<file path="src/rtl/ns_logic.sv">
// ---------------------------------------------------------------------------
// ns_logic -- next-state logic for the two-street traffic-light controller.
//
// State encoding {q1,q0}:
//   00 S0  A green / B red      01 S1  A yellow
//   10 S2  B green / A red      11 S3  B yellow
//
// Ports:
//   clk    in   rising-edge clock for ns_q / trans (and the dwell counter)
//   reset  in   asynchronous, active-high; clears ns_q, trans, dwell counter
//   Ta     in   street-A traffic sensor (1 = traffic present)
//   Tb     in   street-B traffic sensor (1 = traffic present)
//   q1,q0  in   present state from the controller's state register
//   d1,d0  out  next state, purely combinational
//   ns_q   out  registered {d1,d0}
//   trans  out  registered flag: sampled next state != sampled present state
//
// Parameter:
//   MIN_GREEN  minimum green dwell in clock cycles (1..255); only has an
//              effect when the optional feature is built in.
//
// Optional feature, macro TL_MIN_GREEN_EN:
//   Adds an 8-bit dwell counter that counts cycles spent in a green state
//   (saturating at MIN_GREEN) and clears in the yellow states. A green state
//   may only be left once the counter has reached MIN_GREEN.
// ---------------------------------------------------------------------------
module ns_logic #(
    parameter int MIN_GREEN = 4
) (
    input  logic       clk,
    input  logic       reset,
    input  logic       Ta,
    input  logic       Tb,
    input  logic       q1,
    input  logic       q0,
    output logic       d1,
    output logic       d0,
    output logic [1:0] ns_q,
    output logic       trans
);

    // Elaboration-time guard on the dwell length.
    if (MIN_GREEN < 1 || MIN_GREEN > 255) begin : g_bad_min_green
        $error("ns_logic: MIN_GREEN must be in 1..255");
    end

    logic [1:0] ns_d;
    logic [1:0] ns_r_q;
    logic       trans_d;
    logic       trans_q;

`ifdef TL_MIN_GREEN_EN
    localparam logic [7:0] MIN_GREEN_C = 8'(MIN_GREEN);

    logic [7:0] cnt_d;
    logic [7:0] cnt_q;
    logic       green;
    logic       done;

    always_comb begin
        // q0 == 0 marks the two green states (S0, S2).
        green = ~q0;
        done  = (cnt_q >= MIN_GREEN_C);

        // Green states hold (d1 = q1) until released; yellows advance.
        d1 = green ? q1 : (q1 ^ q0);
        d0 = (~q1 & ~q0 & ~Ta & done) | (q1 & ~q0 & ~Tb & done);

        // Count dwell in green, saturating once the minimum is reached;
        // yellow states restart the count for the next green.
        if (!green) begin
            cnt_d = 8'd0;
        end else if (done) begin
            cnt_d = cnt_q;
        end else begin
            cnt_d = cnt_q + 8'd1;
        end
    end

    always_ff @(posedge clk or posedge reset) begin
        if (reset) begin
            cnt_q <= 8'd0;
        end else begin
            cnt_q <= cnt_d;
        end
    end
`else
    always_comb begin
        d1 = q1 ^ q0;
        d0 = (~q1 & ~q0 & ~Ta) | (q1 & ~q0 & ~Tb);
    end
`endif

    always_comb begin
        ns_d    = {d1, d0};
        trans_d = (ns_d != {q1, q0});
    end

    // Register stage: debug/state-register copy of the next state.
    always_ff @(posedge clk or posedge reset) begin
        if (reset) begin
            ns_r_q  <= 2'b00;
            trans_q <= 1'b0;
        end else begin
            ns_r_q  <= ns_d;
            trans_q <= trans_d;
        end
    end

    assign ns_q  = ns_r_q;
    assign trans = trans_q;

endmodule

</file>
<file path="config.mk">
export PLATFORM = asap7
export DESIGN_NAME = ns_logic
export DESIGN_NICKNAME = d
export VERILOG_FILES = /design/src/rtl/ns_logic.sv
export SDC_FILE = /design/constraint.sdc
export NUM_CORES = 1
export LEC_CHECK = 0
export ABC_AREA = 1
export ABC_CLOCK_PERIOD_IN_PS = 369
export BUFFER_PORTS_ARGS = -buffer_cell BUFx2_ASAP7_75t_R
export CAP_MARGIN = 10
export CORE_AREA = 0.5 0.5 4.6 4.8
export CORNER = WC
export CTS_CLUSTER_DIAMETER = 5
export DETAILED_ROUTE_END_ITERATION = 7
export DIE_AREA = 0 0 5.1 5.3
export GPL_TIMING_DRIVEN = 1
export PLACE_DENSITY = 0.32
export SYNTH_ARGS = -nofsm -noshare
export SYNTH_HDL_FRONTEND = slang
export SYNTH_SLANG_ARGS = --single-unit
</file>
<file path="constraint.sdc">
# times in ps, capacitances in fF
create_clock -name clk -period 369 [get_ports clk]
set_clock_uncertainty 20 [all_clocks]
set_input_delay 73.8 -clock clk [delete_from_list [all_inputs] [get_ports clk]]
set_output_delay 73.8 -clock clk [all_outputs]
set_load 1 [all_outputs]
</file>
# Word-level counts from Yosys, hierarchy flattened

Index checks and enable logic that the tools add are counted.

Bits in registers: 3
Latch bits: 0
Memory bits (writable): 0
Memory bits (read-only): 0
Bits of input ports: 6
Output and inout bits: 5
Word-level logic and storage cells: 13
Memories kept: 0

$add $sub $neg: 0
Multiply operators: 0
Divide/modulo/power cells: 0
Magnitude comparators: 0
Eq/ne operators: 1
Shifts and indexed selects: 0
Multiplexer cells: 0
Bitwise gates (word level): 10
Reductions and logical operators: 0

Operator list:

| operator              | number |
|---|---|
| bitwise AND 1 bit     | 4 |
| NOT 1 bit             | 4 |
| inequality test 2 bit | 1 |
| OR 1 bit              | 1 |
| bitwise XOR 1 bit     | 1 |

# Longest topological paths before layout

Gate-level depths: netlist of the first run.

Depth in word-level cells: 5
Depth in mapped cells: 3
Gate-level depth less buffers: 3

# Worst setup path after synthesis of the first run

OpenSTA, ideal clock, no wires.

Kind: input port to output port
Start: input Ta
End: output d0
Arrival time: 129.7 ps
Required time: 275.2 ps
Setup slack: 145.5 ps
Stages: 3
Buffers on the path: 0
Path through: INVx1 NAND2x1 AOI21x1

Longest elaborated chain between the ends: 3

Ends and longest elaborated chain:

| element           | line | text |
|---|---|---|
| start, declared   | 32   | `input logic Ta,` |
| NOT 1 bit         | 90   | `d0 = (~q1 & ~q0 & ~Ta) \| (q1 & ~q0 & ~Tb);` |
| bitwise AND 1 bit | 90   |  |
| OR 1 bit          | 90   |  |
| end, declared     | 37   | `output logic d0,` |

No other way between the ends.

# Final worst setup path of the first run

Start: input q1
End: output d0

Longest elaborated chain between the ends: 4
Elaborated cells between the ends (all ways): 6
Those cells by class: 6 x bitwise

Ends and longest elaborated chain:

| element                         | line | text |
|---|---|---|
| start, declared                 | 34   | `input logic q1,` |
| NOT 1 bit                       | 90   |  |
| bitwise AND 1 bit (2 in series) | 90   |  |
| OR 1 bit (*)                    | 90   |  |

Mark *: on every way between the ends. The rest lies on a longest branch, timed or not.

==> results of run 1 <==
==> sequential cells by signal, summed over array words and instances (netlist names) <==
name,flops
ns_q,2
trans,1
==> layout by cell type, fill, tap and decap left out, drive strengths merged <==
cell type	instances
AND2	1
AOI21	1
BUF	14
DFFASRHQN	3
INV	8
NAND2	2
NOR2	1
OAI21	1
TIEHI	3
XOR2	1
==> per-layer routing <==
metal	track usage, %	vias up
M7	0	-
M3	3.30	15
M1	-	78
M5	3.00	0
M2	4.41	79
M4	0.885	2
M6	0	0
==> power breakdown <==
group	leakage [nW]	switching (mW)	internal, mW
clock	3.77	0.00358	0.00840
combinational	20.8	0.00213	0.00221
sequential	7.47	0.000142	0.00670
==> layout make-up <==
class | count | area, sq um | share of cell area (%)
flip-flops and latches | 3 | 1.14 | 26.7
well taps | 30 | 0.875 | 20.5
multi-input cells | 7 | 0.744 | 17.5
repair buffers | 10 | 0.729 | 17.1
inverters | 8 | 0.350 | 8.22
clock buffers | 4 | 0.292 | 6.85
tie cells | 3 | 0.131 | 3.08
==> critical path, cell delays in order <==
cell and delay [ps]:
BUFx2 34, INVx1 19, NAND2x1 16, AOI21x1 22, BUFx2 33
==> cell families after synthesis <==
logic type	share of synthesized area (%)
other cells	1.92
xor+xnor	7.05
simple gates	15.4
buf+inv	15.4
flops	50.0
compound gates	10.3
==> how the worst max path moves through the flow <==
stage	from	to	slack, ps	cells past startpoint
finish	q1	d0	77	5
global placement	q1	d0	78	5
global route	q1	d0	69	5
CTS	q1	d0	75	5
detailed placement	q1	d0	76	5
floorplan	Ta	d0	145	3
==> metrics by stage <==
stage          total power, mW  instances  hold slack [ps]
6_report                0.0232         65             12.4
5_1_grt                 0.0242         65             12.3
4_1_cts                 0.0235         65             12.6
3_5_place_dp            0.0114         61             64.2
3_3_place_gp            0.0114         61             64.0
2_1_floorplan          0.00915         21             36.5
==> flow_metrics.env, run 1 <==
export IMPL_outcome="completed"
export IMPL_fin_util_pct=26.0
export IMPL_synth_main_ff_cell="DFFASRHQNx1"
export IMPL_io_pins=11
export IMPL_peakVddDrop_mv=0.819
export IMPL_fmax_mhz=3430
export IMPL_ant_nets=0
export IMPL_netlist_top_cells_area="DFFASRHQNx1, INVx1, NAND2x1"
export IMPL_syn_avg_cell_area_sq_um=0.120
export IMPL_required_ps=275
export IMPL_die_width_um=5.10
export IMPL_synth_top_area_cell="DFFASRHQNx1"
export IMPL_dieArea_sq_um=27.0
export IMPL_seq_area_frac_synth_pct=50.0
export IMPL_track_usage_pct=2.28
export IMPL_totalWireLength_um=34
export IMPL_via_count=174
export IMPL_rows=15
export IMPL_min_period_ps=292
export IMPL_diodes=0
export IMPL_drive_gt1_share_pct=45.7
export IMPL_start_kind="input pin"
export IMPL_hold_viol_final=0
export IMPL_place_congestion=0.472
export IMPL_syn_area_sq_um=2.27
export IMPL_setup_tns_ps=0
export IMPL_portBuffers=10
export IMPL_grt_pass1_vias=194
export IMPL_fin_area_sq_um=4.26
export IMPL_floorplan_initialDensity_pct=13.9
export IMPL_cap_viol_max_count=0
export IMPL_cts_root_buf="BUFx2"
export IMPL_p_leak_nw=32.1
export IMPL_cts_setup_buffers=0
export IMPL_hp_class="in2async"
export IMPL_yosysMostFrequentCell="INVx1"
export IMPL_wire_per_inst_um=0.523
export IMPL_grt_pass1_wl_um=67
export IMPL_worstSetupPathType="in2out"
export IMPL_firstDrtPassIters=2
export IMPL_final_setup_worst_slack_ps=77.1
export IMPL_crit_path_end_kind="output pin"
export IMPL_cp_arrival_ps=198
export IMPL_synth_distinct_cells=9
export IMPL_tightest_slew_ps=38.3
export IMPL_slew_limit_headroom_pct=88.0
export IMPL_grt_ovfl_total=0
export IMPL_period_share_pct=79.1
export IMPL_core_sq_um=16.4
export IMPL_ys_warn_count=1
export IMPL_async_reset_ff_share_pct=100
export IMPL_drc_errors=0
export IMPL_top_layer_used="M5"
export IMPL_pre_cts_slack_ps=75.8
export IMPL_setup_violations=0
export IMPL_die_h_um=5.30
export IMPL_ctsHoldBuffers=0
export IMPL_cts_htree_levels=1
export IMPL_grt_max_degree=6
export IMPL_powerDensity_mw_per_mm2=5450
export IMPL_dr_first_iter_drc_count=1
export IMPL_dpl_hpwl_um=32.8
export IMPL_place_area_sq_um=3.97
export IMPL_cts_resized_gates=0
export IMPL_syn_to_final_growth_pct=87.2
export IMPL_cts_sinks=3
export IMPL_cts_made_buffers=3
export IMPL_wl_m2_um=11
export IMPL_m4WireLength_um=5
export IMPL_cts_path_max_buffers=2
export IMPL_crit_fanout=5
export IMPL_route_m3_wl_um=14
export IMPL_via_per_inst=2.68
export IMPL_slew_violations=0
export IMPL_yosys_area_top_type_share_pct=50.0
export IMPL_nets=42
export IMPL_syn_inst=19
export IMPL_synth_common_cells="INVx1, DFFASRHQNx1, NAND2x1"
export IMPL_tritoncts="built"
export IMPL_nFillCells=97
export IMPL_rsz0062_at_grt="false"
export IMPL_ys_ff_latch=3
export IMPL_clk_pin_slew_ps=14
(Power assumes the default switching activity.)
==> run 2, diff against run 1 <==
--- a/config.mk
+++ b/config.mk
@@ -6,7 +6,7 @@
 export NUM_CORES = 1
 export LEC_CHECK = 0
 export ABC_AREA = 1
-export ABC_CLOCK_PERIOD_IN_PS = 369
+export ABC_CLOCK_PERIOD_IN_PS = 280
 export BUFFER_PORTS_ARGS = -buffer_cell BUFx2_ASAP7_75t_R
 export CAP_MARGIN = 10
 export CORE_AREA = 0.5 0.5 4.6 4.8
==> constraint.sdc (replaced) <==
# times in ps, capacitances in fF
create_clock -name clk -period 280 [get_ports clk]
set_clock_uncertainty 20 [all_clocks]
set_input_delay 56 -clock clk [delete_from_list [all_inputs] [get_ports clk]]
set_output_delay 56 -clock clk [all_outputs]
set_load 1 [all_outputs]
==> run 2 against run 1 <==
Compared with the run above:
- first-iteration DRC count decreased by 100%
- global-route usage is essentially flat
- utilization up 0.44 points
- combinational power up 37%
- total power grew 33%
- cell area increased by 1.7%
- highest routed layer unchanged
==> flow_metrics.env, run 2 (synthesized netlist as in run 1, its figures left out) <==
export IMPL_clk_pin_slew_ps=14
export IMPL_nFillCells=93
export IMPL_cts_htree_levels=1
export IMPL_grt_ovfl_total=0
export IMPL_place_congestion=0.472
export IMPL_hp_class="in2reg"
export IMPL_path_cells="BUFx2 > INVx1 > NAND2x1 > AOI21x1 > BUFx2"
export IMPL_dpl_hpwl_um=36.1
export IMPL_portBuffers=10
export IMPL_slowest_stage="BUFx2"
export IMPL_slew_limit_headroom_pct=87.0
export IMPL_critical_path_top_delay_family="buffers and inverters"
export IMPL_grt_pass1_wl_um=68
export IMPL_peakVddDrop_mv=1.34
export IMPL_slowest_delay_ps=34
export IMPL_io_pins=11
export IMPL_grt_pass1_vias=199
export IMPL_die_width_um=5.10
export IMPL_dr_first_iter_drc_count=0
export IMPL_crit_path_end_kind="output pin"
export IMPL_final_cell_mix="BUFx2, INVx1, DFFASRHQNx1, TIEHIx1, NAND2x1"
export IMPL_final_common_cell="BUFx2"
export IMPL_wire_per_inst_um=0.606
export IMPL_core_sq_um=16.4
export IMPL_outcome="completed"
export IMPL_worstHoldStart="q0"
export IMPL_track_usage_pct=2.28
export IMPL_fmax_mhz=3920
export IMPL_powerDensity_mw_per_mm2=7140
export IMPL_rsz0062_at_grt="false"
export IMPL_via_count=181
export IMPL_cts_sinks=3
export IMPL_cts_root_buf="BUFx2"
export IMPL_tritoncts="built"
export IMPL_diodes=0
export IMPL_tightest_slew_ps=41.5
export IMPL_floorplan_initialDensity_pct=13.9
export IMPL_setup_tns_ps=0
export IMPL_cts_path_max_buffers=2
export IMPL_largest_reg_flops=2
export IMPL_period_share_pct=91.2
export IMPL_cap_viol_max_count=0
export IMPL_required_ps=204
export IMPL_grt_max_degree=6
export IMPL_rows=15
export IMPL_slew_violations=0
export IMPL_nets=43
export IMPL_cts_setup_buffers=0
export IMPL_worstSetupPathType="in2out"
export IMPL_cts_made_buffers=3
export IMPL_p_leak_nw=33.0
export IMPL_crit_fanout=5
export IMPL_syn_to_final_growth_pct=90.4
export IMPL_die_h_um=5.30
export IMPL_drc_errors=0
export IMPL_startpoint="q1"
export IMPL_dieArea_sq_um=27.0
export IMPL_total_power_uw=30.9
export IMPL_start_kind="input pin"
export IMPL_totalWireLength_um=40
export IMPL_firstDrtPassIters=1
export IMPL_ant_nets=0
export IMPL_cp_arrival_ps=179
export IMPL_min_period_ps=255
export IMPL_crit_top_cell="BUFx2"
export IMPL_hold_viol_final=0
export IMPL_setup_violations=0
export IMPL_drive_gt1_share_pct=47.2
export IMPL_via_per_inst=2.74
export IMPL_timing_critical_path_buf_inv=3
==> run 2: report_power, final <==
group          total, mW  leakage, nW  switching (mW)  internal [mW]
combinational    0.00596         21.8         0.00289        0.00305
sequential       0.00903         7.47        0.000189        0.00883
clock             0.0159         3.77         0.00485         0.0111
total             0.0309         33.0         0.00792         0.0230
==> run 2: worst paths after layout <==
check                                     to  slack [ps]  cells past startpoint
max in group asynchronous  ns_q[1]$_DFF_PP0_         204                      3
hold / removal             ns_q[0]$_DFF_PP0_           9                      2
min in group asynchronous    trans$_DFF_PP0_          22                      3
setup / recovery                          d0          25                      5
==> run 2: per-layer routing <==
metal | routed length [um] | vias up | global-route usage [%]
M5 | 2 | 0 | 2.66
M1 | - | 80 | -
M2 | 15 | 86 | 3.90
M3 | 17 | 11 | 3.92
M4 | 4 | 4 | 0.885
M6 | 0 | 0 | 0
M7 | 0 | - | 0
==> run 2: stage by stage <==
stage          cell area (sq um)  setup slack (ps)  std cells  utilization (%)  hold slack [ps]
2_1_floorplan               2.36              92.1         21                -             18.7
3_3_place_gp                3.97              24.8         61             24.2             46.2
3_5_place_dp                3.97              24.2         61             24.2             47.0
4_1_cts                     4.33              23.4         66             26.4             7.36
5_1_grt                     4.33              17.8         66             26.4             9.89
6_report                    4.33              24.8         66             26.4             8.60
==> run 2: layout make-up <==
cell class	count	area, sq um	area share [%]
clock buffer	4	0.292	6.73
inverter	8	0.350	8.08
multi-input combinational	7	0.744	17.2
sequential	3	1.14	26.3
tap	30	0.875	20.2
tie	3	0.131	3.03
timing repair buffer	11	0.802	18.5
==> run 2: timing repair <==
item	4_1_cts	5_1_grt
hold buffers	1	0
hold endpoints to repair	3	0
resized for setup	0	0
==> run 3, diff against run 2 <==
--- a/config.mk
+++ b/config.mk
@@ -15,7 +15,7 @@
 export DETAILED_ROUTE_END_ITERATION = 7
 export DIE_AREA = 0 0 5.1 5.3
 export GPL_TIMING_DRIVEN = 1
-export PLACE_DENSITY = 0.32
+export PLACE_DENSITY = 0.4
 export SYNTH_ARGS = -nofsm -noshare
 export SYNTH_HDL_FRONTEND = slang
 export SYNTH_SLANG_ARGS = --single-unit
==> run 3 against run 2 <==
Compared with the run above:
- sequential power about the same
- highest routed layer unchanged
- setup slack lost 0.45 ps
- largest power group unchanged
- die area stayed put
- critical path depth is the same
==> flow_metrics.env, run 3 (synthesized netlist as in run 1, its figures left out) <==
export IMPL_cts_path_max_buffers=2
export IMPL_grt_ovfl_total=0
export IMPL_grt_pass1_vias=202
export IMPL_firstDrtPassIters=2
export IMPL_via_per_inst=2.68
export IMPL_core_sq_um=16.4
export IMPL_p_seq_share_pct=29.2
export IMPL_nets=43
export IMPL_register_area_sq_um=1.14
export IMPL_peakVddDrop_mv=1.46
export IMPL_nFillCells=90
export IMPL_min_period_ps=256
export IMPL_cts_root_buf="BUFx2"
export IMPL_hp_class="in2reg"
export IMPL_cts_made_buffers=3
export IMPL_floorplan_initialDensity_pct=13.9
export IMPL_die_h_um=5.30
export IMPL_slew_limit_headroom_pct=88.3
export IMPL_switchingPower_uw=7.95
export IMPL_ant_nets=0
export IMPL_switching_share_pct=25.7
export IMPL_slowest_delay_ps=34
export IMPL_diodes=0
export IMPL_powerDensity_mw_per_mm2=7140
export IMPL_die_width_um=5.10
export IMPL_power_share_clock_pct=51.6
export IMPL_rows=15
export IMPL_p_leak_nw=33.0
export IMPL_totalWireLength_um=37
export IMPL_cap_viol_max_count=0
export IMPL_setup_tns_ps=0
export IMPL_via_count=177
export IMPL_track_usage_pct=2.40
export IMPL_grt_pass1_wl_um=66
export IMPL_holdPathEnd="ns_q[0]$_DFF_PP0_"
export IMPL_grt_max_degree=6
export IMPL_cp_arrival_ps=180
export IMPL_timing_critical_path_buf_inv=3
export IMPL_syn_to_final_growth_pct=90.4
export IMPL_rsz0062_at_grt="false"
export IMPL_portBuffers=10
export IMPL_period_share_pct=91.3
export IMPL_fmax_mhz=3910
export IMPL_critical_path_top_delay_family="buffers and inverters"
export IMPL_crit_top_cell="BUFx2"
export IMPL_cts_setup_buffers=0
export IMPL_final_common_cell="BUFx2"
export IMPL_cts_htree_levels=1
export IMPL_min_delay_path_depth=2
export IMPL_outcome="completed"
export IMPL_drive_gt1_share_pct=47.2
export IMPL_clk_pin_slew_ps=14
export IMPL_dieArea_sq_um=27.0
export IMPL_final_cell_mix="BUFx2, INVx1, DFFASRHQNx1, TIEHIx1, NAND2x1"
export IMPL_worstSetupPathType="in2out"
export IMPL_dr_first_iter_drc_count=1
export IMPL_setup_violations=0
export IMPL_slew_violations=0
export IMPL_tritoncts="built"
export IMPL_path_cells="BUFx2 > INVx1 > NAND2x1 > AOI21x1 > BUFx2"
export IMPL_crit_path_end_kind="output pin"
export IMPL_multiInputGateArea_sq_um=0.744
export IMPL_wire_per_inst_um=0.561
export IMPL_start_kind="input pin"
export IMPL_intPower_uw=23.0
export IMPL_pwr_share_comb_pct=19.3
export IMPL_hold_viol_final=0
export IMPL_tightest_slew_ps=37.4
export IMPL_worstHoldStart="q0"
export IMPL_drc_errors=0
export IMPL_dpl_hpwl_um=31.7
export IMPL_place_congestion=0.472
export IMPL_fin_util_pct=26.4
export IMPL_crit_fanout=5
export IMPL_required_ps=204
export IMPL_slowest_stage="BUFx2"
export IMPL_cts_sinks=3
export IMPL_io_pins=11
export IMPL_largest_reg_flops=2
run 3: what timing repair did:
item / 4_1_cts / 5_1_grt
resized for setup: 0 / 0
endpoints found under the hold margin: 3 / 0
hold buffers: 1 / 0
run 3: area by class of cell:
cell class,instances,share of cell area [%]
Timing Repair Buffer,11,18.5
Inverter,8,8.08
Sequential cell,3,26.3
Clock buffer,4,6.73
Multi-Input combinational cell,7,17.2
Tap cell,30,20.2
Tie cell,3,3.03
run 3: worst max-delay path by stage:
stage | slack (ps) | startpoint | cells past startpoint | end
floorplan | 92 | Ta | 3 | d0
global placement | 24 | q1 | 5 | d0
detailed placement | 24 | q1 | 5 | d0
CTS | 24 | q1 | 5 | d0
global route | 16 | q1 | 5 | d0
finish | 24 | q1 | 5 | d0
run 3: per-stage QoR:
stage          hold WS [ps]  power, mW  instance area [sq um]  instances  setup WS (ps)
2_1_floorplan          18.7     0.0120                   2.36         21           92.1
3_3_place_gp           46.6     0.0150                   3.97         61           24.0
3_5_place_dp           46.1     0.0150                   3.97         61           24.3
4_1_cts                7.67     0.0313                   4.33         66           23.9
5_1_grt                7.95     0.0323                   4.33         66           15.9
6_report               8.63     0.0309                   4.33         66           24.3
run 3: power by group through the flow:
stage               Clock [mW]  Sequential [mW]  Combinational, mW
detailed placement           0          0.00915            0.00585
global placement             0          0.00915            0.00589
finish                  0.0159          0.00903            0.00596
floorplan                    0          0.00914            0.00291
CTS                     0.0163          0.00903            0.00605
global route            0.0168          0.00906            0.00643
run 3: metal layers:
layer	wire, um	vias up	GRT usage [%]	part of all wire, %
M1	-	80	-	-
M2	14	75	4.08	38
M3	12	18	3.18	32
M4	6	4	1.06	16
M5	4	0	3.99	11
M6	0	0	0	0
M7	0	-	0	0
